File: src/rtl/instr_fetch_unit_if.sv
// Fetch-stage bus: instruction memory request/acknowledge, decode-side
// issue handshake and the branch redirect from execute.
// master = fetch unit, slave = memory/decode/execute side.
interface instr_fetch_unit_if;
  logic        imem_req;
  logic [15:0] imem_addr;
  logic        imem_ack;
  logic [15:0] imem_rdata;
  logic        instr_valid;
  logic        instr_ready;
  logic [15:0] instr;
  logic [3:0]  opcode;
  logic [15:0] pc_out;
  logic        branch_taken;
  logic [15:0] branch_target;
  logic        halted;

  modport master (
    output imem_req, imem_addr, instr_valid, instr, opcode, pc_out, halted,
    input  imem_ack, imem_rdata, instr_ready, branch_taken, branch_target
  );

  modport slave (
    input  imem_req, imem_addr, instr_valid, instr, opcode, pc_out, halted,
    output imem_ack, imem_rdata, instr_ready, branch_taken, branch_target
  );
endinterface

File: src/rtl/instr_fetch_unit.sv
// Instruction fetch stage for the 16-bit CPU. Owns the PC, keeps at most one
// instruction-memory request outstanding and holds each fetched word, its
// opcode and its PC until decode accepts it. A branch redirect squashes the
// held word or the in-flight request (the request itself is never withdrawn).
// Optional feature macro: FETCH_HALT_EN -- stop fetching once an instruction
// with opcode 4'hE has been accepted by decode; only reset leaves HALT.
//
// state   | meaning
// S_IDLE  | one cycle after reset, no request yet
// S_FETCH | request outstanding at imem_addr
// S_ISSUE | instruction held for decode (instr_valid=1)
// S_HALT  | fetch stopped, halted=1 (FETCH_HALT_EN builds only)
module instr_fetch_unit #(
  parameter logic [15:0] RESET_PC = 16'h0000,
  parameter logic [15:0] PC_STEP  = 16'h0002
) (
  input logic                clk_i,
  input logic                rst_i,
  instr_fetch_unit_if.master fetch_if
);

`ifdef FETCH_HALT_EN
  typedef enum logic [1:0] {S_IDLE, S_FETCH, S_ISSUE, S_HALT} state_t;
`else
  typedef enum logic [1:0] {S_IDLE, S_FETCH, S_ISSUE} state_t;
`endif

  state_t      state_q, state_d;
  logic [15:0] pc_q, pc_d;
  logic [15:0] addr_q, addr_d;
  logic        req_q, req_d;
  logic        squash_q, squash_d;
  logic        valid_q, valid_d;
  logic [15:0] instr_q, instr_d;
  logic [3:0]  opcode_q, opcode_d;
  logic [15:0] pc_out_q, pc_out_d;
  logic        new_req;
`ifdef FETCH_HALT_EN
  logic        halted_q, halted_d;
`endif

  // Next-state decode; every output is taken from a register below.
  always_comb begin
    state_d  = state_q;
    pc_d     = pc_q;
    addr_d   = addr_q;
    squash_d = squash_q;
    valid_d  = valid_q;
    instr_d  = instr_q;
    opcode_d = opcode_q;
    pc_out_d = pc_out_q;
`ifdef FETCH_HALT_EN
    halted_d = halted_q;
`endif
    new_req  = 1'b0;

    unique case (state_q)
      S_IDLE: begin
        if (fetch_if.branch_taken) pc_d = fetch_if.branch_target;
        state_d = S_FETCH;
        new_req = 1'b1;
      end

      S_FETCH: begin
        if (fetch_if.imem_ack) begin
          squash_d = 1'b0;
          if (fetch_if.branch_taken) begin
            // data of this ack belongs to the old path: drop it, refetch
            pc_d    = fetch_if.branch_target;
            new_req = 1'b1;
          end else if (squash_q) begin
            // pc_q already holds the redirect target
            new_req = 1'b1;
          end else begin
            instr_d  = fetch_if.imem_rdata;
            opcode_d = fetch_if.imem_rdata[15:12];
            pc_out_d = addr_q;
            pc_d     = pc_q + PC_STEP;
            valid_d  = 1'b1;
            state_d  = S_ISSUE;
          end
        end else if (fetch_if.branch_taken) begin
          // request stays up at the old address until its ack arrives
          pc_d     = fetch_if.branch_target;
          squash_d = 1'b1;
        end
      end

      S_ISSUE: begin
        if (fetch_if.branch_taken) begin
          valid_d = 1'b0;
          pc_d    = fetch_if.branch_target;
          state_d = S_FETCH;
          new_req = 1'b1;
        end else if (fetch_if.instr_ready) begin
          valid_d = 1'b0;
`ifdef FETCH_HALT_EN
          if (opcode_q == 4'hE) begin
            state_d  = S_HALT;
            halted_d = 1'b1;
          end else begin
            state_d = S_FETCH;
            new_req = 1'b1;
          end
`else
          state_d = S_FETCH;
          new_req = 1'b1;
`endif
        end
      end

`ifdef FETCH_HALT_EN
      S_HALT: begin
        state_d = S_HALT;
      end
`endif

      default: state_d = S_IDLE;
    endcase

    // the address only moves when a fresh request starts, so it is stable
    // for the whole life of a request
    if (new_req) addr_d = pc_d;
    req_d = (state_d == S_FETCH);
  end

  // State and output registers with synchronous active-high reset.
  always_ff @(posedge clk_i) begin
    if (rst_i) begin
      state_q  <= S_IDLE;
      pc_q     <= RESET_PC;
      addr_q   <= RESET_PC;
      req_q    <= 1'b0;
      squash_q <= 1'b0;
      valid_q  <= 1'b0;
      instr_q  <= 16'h0000;
      opcode_q <= 4'h0;
      pc_out_q <= 16'h0000;
`ifdef FETCH_HALT_EN
      halted_q <= 1'b0;
`endif
    end else begin
      state_q  <= state_d;
      pc_q     <= pc_d;
      addr_q   <= addr_d;
      req_q    <= req_d;
      squash_q <= squash_d;
      valid_q  <= valid_d;
      instr_q  <= instr_d;
      opcode_q <= opcode_d;
      pc_out_q <= pc_out_d;
`ifdef FETCH_HALT_EN
      halted_q <= halted_d;
`endif
    end
  end

  assign fetch_if.imem_req    = req_q;
  assign fetch_if.imem_addr   = addr_q;
  assign fetch_if.instr_valid = valid_q;
  assign fetch_if.instr       = instr_q;
  assign fetch_if.opcode      = opcode_q;
  assign fetch_if.pc_out      = pc_out_q;
`ifdef FETCH_HALT_EN
  assign fetch_if.halted      = halted_q;
`else
  assign fetch_if.halted      = 1'b0;
`endif

endmodule

File: src/flat_wrapper.sv
// flat-port wrapper written by rule: the top's interface ports become plain ports
module instr_fetch_unit_flat 
#(
  parameter logic [15:0] RESET_PC = 16'h0000,
  parameter logic [15:0] PC_STEP  = 16'h0002
)
  (clk_i, rst_i, fetch_if_imem_req, fetch_if_imem_addr, fetch_if_instr_valid, fetch_if_instr, fetch_if_opcode, fetch_if_pc_out, fetch_if_halted, fetch_if_imem_ack, fetch_if_imem_rdata, fetch_if_instr_ready, fetch_if_branch_taken, fetch_if_branch_target);
  instr_fetch_unit_if fetch_if_i ();
  input logic clk_i;
  input logic rst_i;
  output wire logic [$bits(fetch_if_i.imem_req)-1:0] fetch_if_imem_req;
  output wire logic [$bits(fetch_if_i.imem_addr)-1:0] fetch_if_imem_addr;
  output wire logic [$bits(fetch_if_i.instr_valid)-1:0] fetch_if_instr_valid;
  output wire logic [$bits(fetch_if_i.instr)-1:0] fetch_if_instr;
  output wire logic [$bits(fetch_if_i.opcode)-1:0] fetch_if_opcode;
  output wire logic [$bits(fetch_if_i.pc_out)-1:0] fetch_if_pc_out;
  output wire logic [$bits(fetch_if_i.halted)-1:0] fetch_if_halted;
  input wire logic [$bits(fetch_if_i.imem_ack)-1:0] fetch_if_imem_ack;
  input wire logic [$bits(fetch_if_i.imem_rdata)-1:0] fetch_if_imem_rdata;
  input wire logic [$bits(fetch_if_i.instr_ready)-1:0] fetch_if_instr_ready;
  input wire logic [$bits(fetch_if_i.branch_taken)-1:0] fetch_if_branch_taken;
  input wire logic [$bits(fetch_if_i.branch_target)-1:0] fetch_if_branch_target;
  assign fetch_if_imem_req = fetch_if_i.imem_req;
  assign fetch_if_imem_addr = fetch_if_i.imem_addr;
  assign fetch_if_instr_valid = fetch_if_i.instr_valid;
  assign fetch_if_instr = fetch_if_i.instr;
  assign fetch_if_opcode = fetch_if_i.opcode;
  assign fetch_if_pc_out = fetch_if_i.pc_out;
  assign fetch_if_halted = fetch_if_i.halted;
  assign fetch_if_i.imem_ack = fetch_if_imem_ack;
  assign fetch_if_i.imem_rdata = fetch_if_imem_rdata;
  assign fetch_if_i.instr_ready = fetch_if_instr_ready;
  assign fetch_if_i.branch_taken = fetch_if_branch_taken;
  assign fetch_if_i.branch_target = fetch_if_branch_target;
  instr_fetch_unit #(.RESET_PC(RESET_PC), .PC_STEP(PC_STEP)) u_core (.clk_i(clk_i), .rst_i(rst_i), .fetch_if(fetch_if_i));
endmodule
File: config.mk
export PLATFORM = ihp-sg13g2
export DESIGN_NAME = instr_fetch_unit_flat
export DESIGN_NICKNAME = d
export VERILOG_FILES = /design/src/rtl/instr_fetch_unit_if.sv /design/src/rtl/instr_fetch_unit.sv /design/src/flat_wrapper.sv
export SDC_FILE = /design/constraint.sdc
export NUM_CORES = 1
export LEC_CHECK = 0
export BUFFER_PORTS_ARGS = -buffer_cell sg13g2_buf_2
export CAP_MARGIN = 20
export CORE_ASPECT_RATIO = 1.25
export CORE_MARGIN = 20
export CORE_UTILIZATION = 30
export DETAILED_ROUTE_END_ITERATION = 16
export PLACE_DENSITY_LB_ADDON = 0.2
export SLEW_MARGIN = 20
export SYNTH_ARGS = -nofsm -noshare
export SYNTH_HDL_FRONTEND = slang
export SYNTH_SLANG_ARGS = --single-unit
File: constraint.sdc
create_clock -name clk_i -period 1.5 [get_ports clk_i]
set_input_delay 0.075 -clock clk_i [delete_from_list [all_inputs] [get_ports clk_i]]
set_output_delay 0.075 -clock clk_i [all_outputs]
set_load 0.01 [all_outputs]
==> summary.md, run 1 <==
| Metric | Value |
|---|---|
| Final Hold Fails | 0 |
| Leakage power | 0.784 uW |
| First-pass GRT wire length | 24300 um |
| Worst slew margin | 0.850 |
| RR Startpoint | u_core.pc_q[1] |
| Mux cell area share after synthesis | 0.0252 |
| Startpoint types | register |
| CTS root buf | buf_8 |
| Worst min path class | input port to register |
| Final WL | 16200 um |
| Post-route setup TNS | 0 ns |
| Critical path arrival | 1.57 ns |
| Largest net degree at the start of global routing | 17 |
| Final slew viol count | 0 |
| Post-Syn Instances | 418 |
| R2R depth | 5 |
| Synth unique cells | 31 |
| Highest clock rate | 0.719 GHz |
| # setup viols final | 0 |
| Initial core utilization | 0.312 |
| Simple-gate share of the synthesized area | 0.258 |
| Cell Chain, Critical Path | nand3b_1 > nor3_1 > nand4_1 > a221oi_1 > nand2b_1 |
| CTS Buffer Depth | 2 |
| Count of hold-fix buffers inserted at cts | 17 |
| Hold Crit Endpoint | u_core.pc_q[4] |
| DIE HEIGHT | 204 um |
| Slowest cell on crit path | nand3b_1 |
| WP data required | 1.68 ns |
| Rows | 42 |
| Commonest non-fill, non-tap cells in the layout | buf_2 (94), nand2_1 (82), dfrbpq_1 (68), tiehi (68), a21oi_1 (53) |
| Bufs and invs on worst path | 0 |
| Max-fanout violation count | 1 |
| Mapped Area | 6480 um2 |
| Status | finished with violations |
| Worst-margin pin slew | 0.377 ns |
| CTS resizes | 0 |
| Vias in the first global route | 3514 |
| Area added between synthesis and finish | 39.2% |
| Cell Pwr Density | 591 nW/um2 |
| Syn Area/Cell | 15.5 um2 |
| Post-route clock period utilization | 0.927 |
| Number of H-tree levels | 4 |
| Antenna Nets Post-Route | 0 |
| Drt first pass iters | 4 |
| CP peak stage delay | 0.28 ns |
| Ports | 92 |
| Hold Path Depth | 3 |
| Clock skew | 0.00513 ns |
| Residual DRC count | 0 |
| HPWL after DPL | 12800 um |
| Initial antenna violation count | 0 |
| Postcts setup bufs | 0 |
| Most common cell after layout, fill and taps aside | buf_2 |
| RSZ-0062 raised after global routing | false |
| DR WL/cell | 25.4 um |
| Vias | 3503 |
| Max IR drop VDD | 27.1 mV |
| Reg-to-reg endpoint | u_core.fetch_if.imem_addr[10] |
| Vias per inst | 5.48 |
| Final min period | 1.39 ns |
| Share of cells above drive strength 1 | 0.182 |
| Total CTS buffers | 17 |
| Yosys reg bits | 68 |
| Flop-to-flop setup slack | 0.11 ns |
| CP Capture Type | register |
| Nets | 666 |
| Max Cap Violations | 0 |
| Clock transition at path regs | 0.03 ns |
| Synth Warn # | 1 |
| CP Class | register to register |
| Area of the core | 20800 um2 |
| CTS tree | done |
| Die Area | 35000 um2 |
| Combinational family with the most area after synthesis | simple AND/OR/NAND/NOR gates |
| Final Wtd Congestion | 0.499 |
| Final WS setup | 0.109 ns |
| Post-synthesis xor/xnor area fraction | 0.0157 |
| Clock latency on the worst-skew pair | 0.29 ns |
| Area fraction in compound gates after synthesis | 0.140 |
| Num Clock Sinks | 68 |
| Max Fanout on Critical Path | 7 |
| Chip width | 171 um |
| Hold_ws | 0.0293 ns |
| Total grt overflow | 0 |
| Hold_sp | fetch_if_branch_target[4] |
| Tap Cells | 0 |
| IO Port Bufs | 90 |
| Sequential area share after synthesis | 0.514 |
| Diodes inserted | 0 |
| Delay-heaviest family, CP | simple AND/OR/NAND/NOR gates |
| Iter 0 DRT Violations | 180 |
| Place WS | 0.143 ns |
| Failing checks | fanout limit |
| Total track usage | 0.0635 |
==> area by class of cell <==
type                    instances  area, um2
clock buffers                  17        749
clock inverters                12       65.3
fillers                      1300      11800
inverters                       9       49.0
multi-input cells             308       2850
flip-flops and latches         68       3330
tie cells                      69        501
repair buffers                156       1480
==> registers in the layout (all words and copies together) (netlist names) <==
| signal | count |
|---|---|
| u_core.squash_q | 1 |
| u_core.fetch_if.instr_valid | 1 |
| u_core.state_q | 1 |
| u_core.fetch_if.pc_out | 16 |
| u_core.pc_q | 16 |
| u_core.fetch_if.imem_addr | 16 |
| u_core.fetch_if.opcode | 1 |
| u_core.fetch_if.instr | 15 |
| u_core.fetch_if.imem_req | 1 |
==> cells by family after synthesis <==
| family | count (synthesis) |
|---|---|
| AO/OA/AOI/OAI | 95 |
| flip-flops | 68 |
| AND/OR/NAND/NOR | 197 |
| buffers and inverters | 40 |
| other | 2 |
| multiplexers | 9 |
| XOR/XNOR | 7 |
==> worst max-delay path by stage <==
stage / start / endpoint / slack, ns / cells after the start
after detailed placement: u_core.pc_q[1] / u_core.fetch_if.imem_addr[10] / 0.14 / 5
after CTS: u_core.pc_q[1] / u_core.fetch_if.imem_addr[7] / 0.15 / 5
after global placement: u_core.pc_q[1] / u_core.pc_q[14] / 0.17 / 5
after floorplan: u_core.squash_q / u_core.fetch_if.imem_addr[9] / 0.35 / 6
final: u_core.pc_q[1] / u_core.fetch_if.imem_addr[10] / 0.11 / 5
after global routing: u_core.pc_q[1] / u_core.fetch_if.imem_addr[10] / 0.04 / 5
==> cell usage after synthesis, drive strengths merged <==
library cell	count	share of area
xnor2	4	0.0090
a22oi	5	0.0084
nand4	4	0.0067
a21o	2	0.0039
mux2	9	0.025
nand2	82	0.092
inv	9	0.0076
nand2b	10	0.014
nor3	10	0.014
nor4	12	0.022
a21oi	53	0.074
and2	10	0.014
buf	31	0.037
nor2b	7	0.0098
o21ai	29	0.041
and3	3	0.0059
and4	1	0.0022
nor2	29	0.033
xor2	3	0.0067
dfrbpq	68	0.51
nand3	17	0.024
or4	3	0.0067
or2	6	0.0084
tielo	1	0.0011
tiehi	1	0.0011
nand3b	3	0.0059
a221oi	6	0.013
==> per-layer routing <==
metal / wire, um / share of wire / vias to the layer above / track usage
Metal1: - / - / 1858 / -
Metal2: 9150 / 0.56 / 1562 / 0.167
Metal3: 6490 / 0.40 / 83 / 0.0899
Metal5: 0 / 0 / - / 0
Metal4: 591 / 0.036 / 0 / 0.00511
==> report_power, final <==
group / switching, uW / internal (uW) / total [uW]
sequential: 53.5 / 2570 / 2620
clock: 667 / 1620 / 2290
combinational: 238 / 189 / 427
==> through the flow <==
stage,std cells,utilization,total power [uW],area [um2]
after floorplan,485,-,2860,6970
after global placement,593,0.381,3040,7930
after detailed placement,593,0.381,3050,7930
after CTS,639,0.434,5380,9020
after global routing,639,0.434,5510,9020
final,639,0.434,5340,9020
==> worst min-delay path, delay by kind of cell <==
kind,cells,cell delay [ns]
compound gates,1,0.08
simple gates,1,0.05
buf+inv,1,0.05
No activity file was read; power rests on OpenSTA's default activity.
==> run 2: changes to the inputs <==
--- a/config.mk
+++ b/config.mk
@@ -6,11 +6,13 @@
 export NUM_CORES = 1
 export LEC_CHECK = 0
 export BUFFER_PORTS_ARGS = -buffer_cell sg13g2_buf_2
-export CAP_MARGIN = 20
+export CAP_MARGIN = 30
 export CORE_ASPECT_RATIO = 1.25
 export CORE_MARGIN = 20
 export CORE_UTILIZATION = 30
+export CTS_CLUSTER_SIZE = 5
 export DETAILED_ROUTE_END_ITERATION = 16
+export HOLD_SLACK_MARGIN = 0.06
 export PLACE_DENSITY_LB_ADDON = 0.2
 export SLEW_MARGIN = 20
 export SYNTH_ARGS = -nofsm -noshare
==> summary.md, run 2 (synthesized netlist as in run 1, its figures left out) <==
| Metric | Value |
|---|---|
| Clock transition at path regs | 0.03 ns |
| Ports | 92 |
| Final WL | 16300 um |
| RSZ-0062 raised after global routing | false |
| DIE HEIGHT | 204 um |
| Max Cap Violations | 0 |
| Antenna Nets Post-Route | 0 |
| Share of cells above drive strength 1 | 0.180 |
| Final slew viol count | 0 |
| CTS Buffer Depth | 2 |
| HPWL after DPL | 12800 um |
| Postcts setup bufs | 0 |
| Hold Path Depth | 4 |
| Critical Path Start | u_core.pc_q[1] |
| Critical path arrival | 1.56 ns |
| First-pass GRT wire length | 24400 um |
| Area added between synthesis and finish | 40.7% |
| Initial antenna violation count | 0 |
| Chip width | 171 um |
| Final min period | 1.40 ns |
| CP Capture Type | register |
| Vias in the first global route | 3547 |
| Hold_sp | fetch_if_branch_target[3] |
| Drt first pass iters | 4 |
| Commonest non-fill, non-tap cells in the layout | buf_2 (94), nand2_1 (82), dfrbpq_1 (68), tiehi (68), a21oi_1 (53) |
| Initial core utilization | 0.312 |
| Clock skew | 0.00515 ns |
| R2R depth | 5 |
| Worst-margin pin slew | 0.382 ns |
| IO Port Bufs | 90 |
| Seq. cell area | 3330 um2 |
| RR Startpoint | u_core.pc_q[1] |
| Fillers | 1297 |
| Leakage power | 0.780 uW |
| Area of the multi-input gates | 2850 um2 |
| Diodes inserted | 0 |
| Post-route clock period utilization | 0.931 |
| Max-fanout violation count | 1 |
| CTS tree | done |
| Total track usage | 0.0635 |
| DR WL/cell | 25.2 um |
| Num Clock Sinks | 68 |
| Vias | 3502 |
| # setup viols final | 0 |
| Routed wl Metal3 | 6470 um |
| Nets | 672 |
| CP Class | register to register |
| Max Fanout on Critical Path | 7 |
| Final Hold Fails | 0 |
| Wire length on Metal2 | 9140 um |
| Routed wl Metal4 | 614 um |
| Hold_ws | 0.0727 ns |
| Worst slew margin | 0.848 |
| Worst min path class | input port to register |
| Max IR drop VDD | 27.1 mV |
| Number of H-tree levels | 4 |
| WP data required | 1.66 ns |
| Die Area | 35000 um2 |
| Total CTS buffers | 17 |
| CTS resizes | 0 |
| Final Wtd Congestion | 0.499 |
| Area of the core | 20800 um2 |
| Tap Cells | 0 |
| Rows | 42 |
| Vias per inst | 5.43 |
| Iter 0 DRT Violations | 189 |
| Clock latency on the worst-skew pair | 0.29 ns |
| Startpoint types | register |
| Failing checks | fanout limit |
| Highest clock rate | 0.716 GHz |
| Largest net degree at the start of global routing | 17 |
| Status | finished with violations |
| Hold Crit Endpoint | u_core.pc_q[3] |
| Residual DRC count | 0 |
| Most common cell after layout, fill and taps aside | buf_2 |
| Cell Pwr Density | 586 nW/um2 |
| Total grt overflow | 0 |
| Post-route setup TNS | 0 ns |
| CTS root buf | buf_8 |
| Reg-to-reg endpoint | u_core.pc_q[14] |
| Flop-to-flop setup slack | 0.10 ns |
-- run 2: cell count changes in the layout (fill, tap and decap cells not counted), sizes merged --
| cell | before | now |
|---|---|---|
| dlygate4sd3 | 17 | 23 |
-- run 2: final cells by class --
type	count	share of cell area
clock inverters	12	0.00716
multi-input cells	308	0.312
tie cells	69	0.0549
inverters	9	0.00537
repair buffers	162	0.173
clock buffers	17	0.0822
flip-flops and latches	68	0.365
-- run 2: worst max path at each step --
stage | endpoint | slack [ns] | cells past startpoint
floorplan | u_core.fetch_if.imem_addr[9] | 0.35 | 6
global placement | u_core.pc_q[14] | 0.17 | 5
detailed placement | u_core.fetch_if.imem_addr[10] | 0.14 | 5
CTS | u_core.fetch_if.imem_addr[7] | 0.15 | 5
global route | u_core.fetch_if.imem_addr[10] | 0.04 | 5
finish | u_core.pc_q[14] | 0.10 | 5
-- run 2: layer usage --
layer   global-route usage  vias to the layer above  share of wire
Metal4             0.00511                        3          0.038
Metal3              0.0902                       75           0.40
Metal5                   0                        -         0.0016
Metal2               0.167                     1552           0.56
Metal1                   -                     1872              -
-- run 2: report_power, final --
group	total, uW	internal, uW	switching [uW]
Clock	2280	1620	667
Combinational	436	197	238
Sequential	2620	2570	53.1
-- run 2: worst max-delay path, cell delays in order, from the launching register on --
cell	delay, ns
dfrbpq_1	0.21
nand3b_1	0.28
nor4_1	0.41
nor2_1	0.09
or4_1	0.18
nor3_1	0.09
-- run 2: what timing repair did --
item	4_1_cts	5_1_grt
hold buffers	23	0
endpoints found under the setup margin	0	0
hold endpoints to repair	25	0
-- run 2: metrics by stage --
stage / utilization / setup slack [ns] / total power [uW] / area [um2] / cells
CTS: 0.438 / 0.146 / 5390 / 9120 / 645
detailed placement: 0.381 / 0.143 / 3050 / 7930 / 593
floorplan: - / 0.347 / 2860 / 6970 / 485
finish: 0.438 / 0.104 / 5340 / 9120 / 645
global placement: 0.381 / 0.171 / 3040 / 7930 / 593
global route: 0.438 / 0.0384 / 5520 / 9120 / 645
==> run 3: changes to the inputs <==
--- a/config.mk
+++ b/config.mk
@@ -13,7 +13,7 @@
 export CTS_CLUSTER_SIZE = 5
 export DETAILED_ROUTE_END_ITERATION = 16
 export HOLD_SLACK_MARGIN = 0.06
-export PLACE_DENSITY_LB_ADDON = 0.2
+export PLACE_DENSITY = 0.59
 export SLEW_MARGIN = 20
 export SYNTH_ARGS = -nofsm -noshare
 export SYNTH_HDL_FRONTEND = slang
==> summary.md, run 3 (synthesized netlist as in run 1, its figures left out) <==
| Metric | Value |
|---|---|
| Critical path arrival | 1.51 ns |
| Area post-placement | 7900 um2 |
| Nets | 672 |
| Failing checks | fanout limit |
| CTS tree | done |
| IO Port Bufs | 90 |
| Area of the core | 20800 um2 |
| Area added between synthesis and finish | 40.8% |
| Flop-to-flop setup slack | 0.16 ns |
| HPWL after DPL | 12800 um |
| CP Capture Type | register |
| Routed wl Metal4 | 580 um |
| RR Startpoint | u_core.pc_q[2] |
| Final WL | 16100 um |
| CTS Buffer Depth | 2 |
| Vias in the first global route | 3609 |
| R2R depth | 6 |
| Largest net degree at the start of global routing | 17 |
| CP endpoint | u_core.fetch_if.imem_addr[10] |
| Share of cells above drive strength 1 | 0.183 |
| Cell Pwr Density | 584 nW/um2 |
| Tap Cells | 0 |
| CTS root buf | buf_8 |
| Vias | 3607 |
| Ports | 92 |
| RSZ-0062 raised after global routing | false |
| Residual DRC count | 0 |
| WP data required | 1.67 ns |
| Rows | 42 |
| DR WL/cell | 25.0 um |
| Reg-to-reg endpoint | u_core.fetch_if.imem_addr[10] |
| Total track usage | 0.0642 |
| Initial antenna violation count | 0 |
| Vias per inst | 5.59 |
| DIE HEIGHT | 204 um |
| Final WS setup | 0.160 ns |
| Iter 0 DRT Violations | 184 |
| Critical Path Start | u_core.pc_q[2] |
| Hold_ws | 0.0876 ns |
| Cell Chain, Critical Path | nand3_1 > buf_1 > nor3_1 > nand4_1 > a221oi_1 > nand2b_1 |
| CP peak stage delay | 0.25 ns |
| Area of the multi-input gates | 2850 um2 |
| Max IR drop VDD | 27.8 mV |
| Max-fanout violation count | 1 |
| Total grt overflow | 0 |
| Clock skew | 0.00366 ns |
| Most common cell after layout, fill and taps aside | buf_2 |
| Wire length on Metal2 | 8780 um |
| Max Cap Violations | 0 |
| Diodes inserted | 0 |
| Final Hold Fails | 0 |
| Total power | 5330 uW |
| Worst slew margin | 0.901 |
| Highest clock rate | 0.747 GHz |
| Clock transition at path regs | 0.03 ns |
| Fin area | 9130 um2 |
| Initial core utilization | 0.312 |
| Post-route clock period utilization | 0.893 |
| Slowest cell on crit path | dfrbpq_1 |
| Number of H-tree levels | 4 |
| CP Class | register to register |
| Fillers | 1294 |
| Total CTS buffers | 17 |
| Worst min path class | input port to register |
| Worst-margin pin slew | 0.249 ns |
| Die Area | 35000 um2 |
| Num Clock Sinks | 68 |
| Final slew viol count | 0 |
| Leakage power | 0.778 uW |
| Final Wtd Congestion | 0.498 |
| Final min period | 1.34 ns |
| Routed wl Metal3 | 6760 um |
| Commonest non-fill, non-tap cells in the layout | buf_2 (97), nand2_1 (82), dfrbpq_1 (68), tiehi (68), a21oi_1 (53) |
| Drt first pass iters | 4 |
| Post-route setup TNS | 0 ns |
| Max Fanout on Critical Path | 8 |
| Startpoint types | register |
| Antenna Nets Post-Route | 0 |
| Status | finished with violations |
| # setup viols final | 0 |
| First-pass GRT wire length | 24600 um |
| Clock latency on the worst-skew pair | 0.29 ns |
| Seq. cell area | 3330 um2 |
| Chip width | 171 um |
| CTS resizes | 0 |
| Place WS | 0.144 ns |
run 3: cell count changes in the layout (fill, tap and decap cells not counted), sizes merged:
| cell | previous run | this run |
|---|---|---|
| buf | 156 | 155 |
| dlygate4sd3 | 23 | 24 |
run 3: layout make-up:
class | instances | share of cell area
repair buffers | 162 | 0.174
clock buffers | 17 | 0.0821
tie cells | 69 | 0.0549
clock inverters | 12 | 0.00716
flip-flops and latches | 68 | 0.365
inverters | 9 | 0.00537
multi-input cells | 308 | 0.312
run 3: layer usage:
metal | vias to the layer above | track usage | part of all wire
Metal2 | 1638 | 0.170 | 0.54
Metal5 | - | 0 | 0
Metal4 | 0 | 0.00128 | 0.036
Metal1 | 1870 | - | -
Metal3 | 99 | 0.0935 | 0.42
run 3: worst max-delay path: cells and delay by family (launching register included):
kind | cells | cell delay (ns)
flops | 1 | 0.25
buf+inv | 1 | 0.17
compound gates | 1 | 0.19
simple gates | 4 | 0.60
run 3: how the worst min path moves through the flow:
stage                                         start                       end  slack [ns]  cells after the start
after floorplan                               rst_i            u_core.pc_q[9]        0.14                      1
after global placement       fetch_if_imem_rdata[3]  u_core.fetch_if.instr[3]        0.25                      3
after detailed placement     fetch_if_imem_rdata[9]  u_core.fetch_if.instr[9]        0.25                      3
after CTS                 fetch_if_branch_target[0]            u_core.pc_q[0]        0.06                      3
after global routing      fetch_if_branch_target[3]            u_core.pc_q[3]        0.07                      4
final                     fetch_if_branch_target[3]            u_core.pc_q[3]        0.09                      4
run 3: report_power, final:
group	internal [uW]	switching, uW	total, uW
clock network	1620	658	2280
registers	2570	53.4	2620
logic	196	236	432
total	4380	948	5330
run 3: what timing repair did:
item / in CTS / in global routing
hold endpoints to repair: 25 / 1
hold buffers: 23 / 1
setup buffers: 0 / 2
setup endpoints to repair: 0 / 1
run 3: metrics by stage:
step | instances | utilization
after floorplan | 485 | -
after global placement | 590 | 0.380
after detailed placement | 590 | 0.380
after CTS | 642 | 0.437
after global routing | 645 | 0.439
final | 645 | 0.439
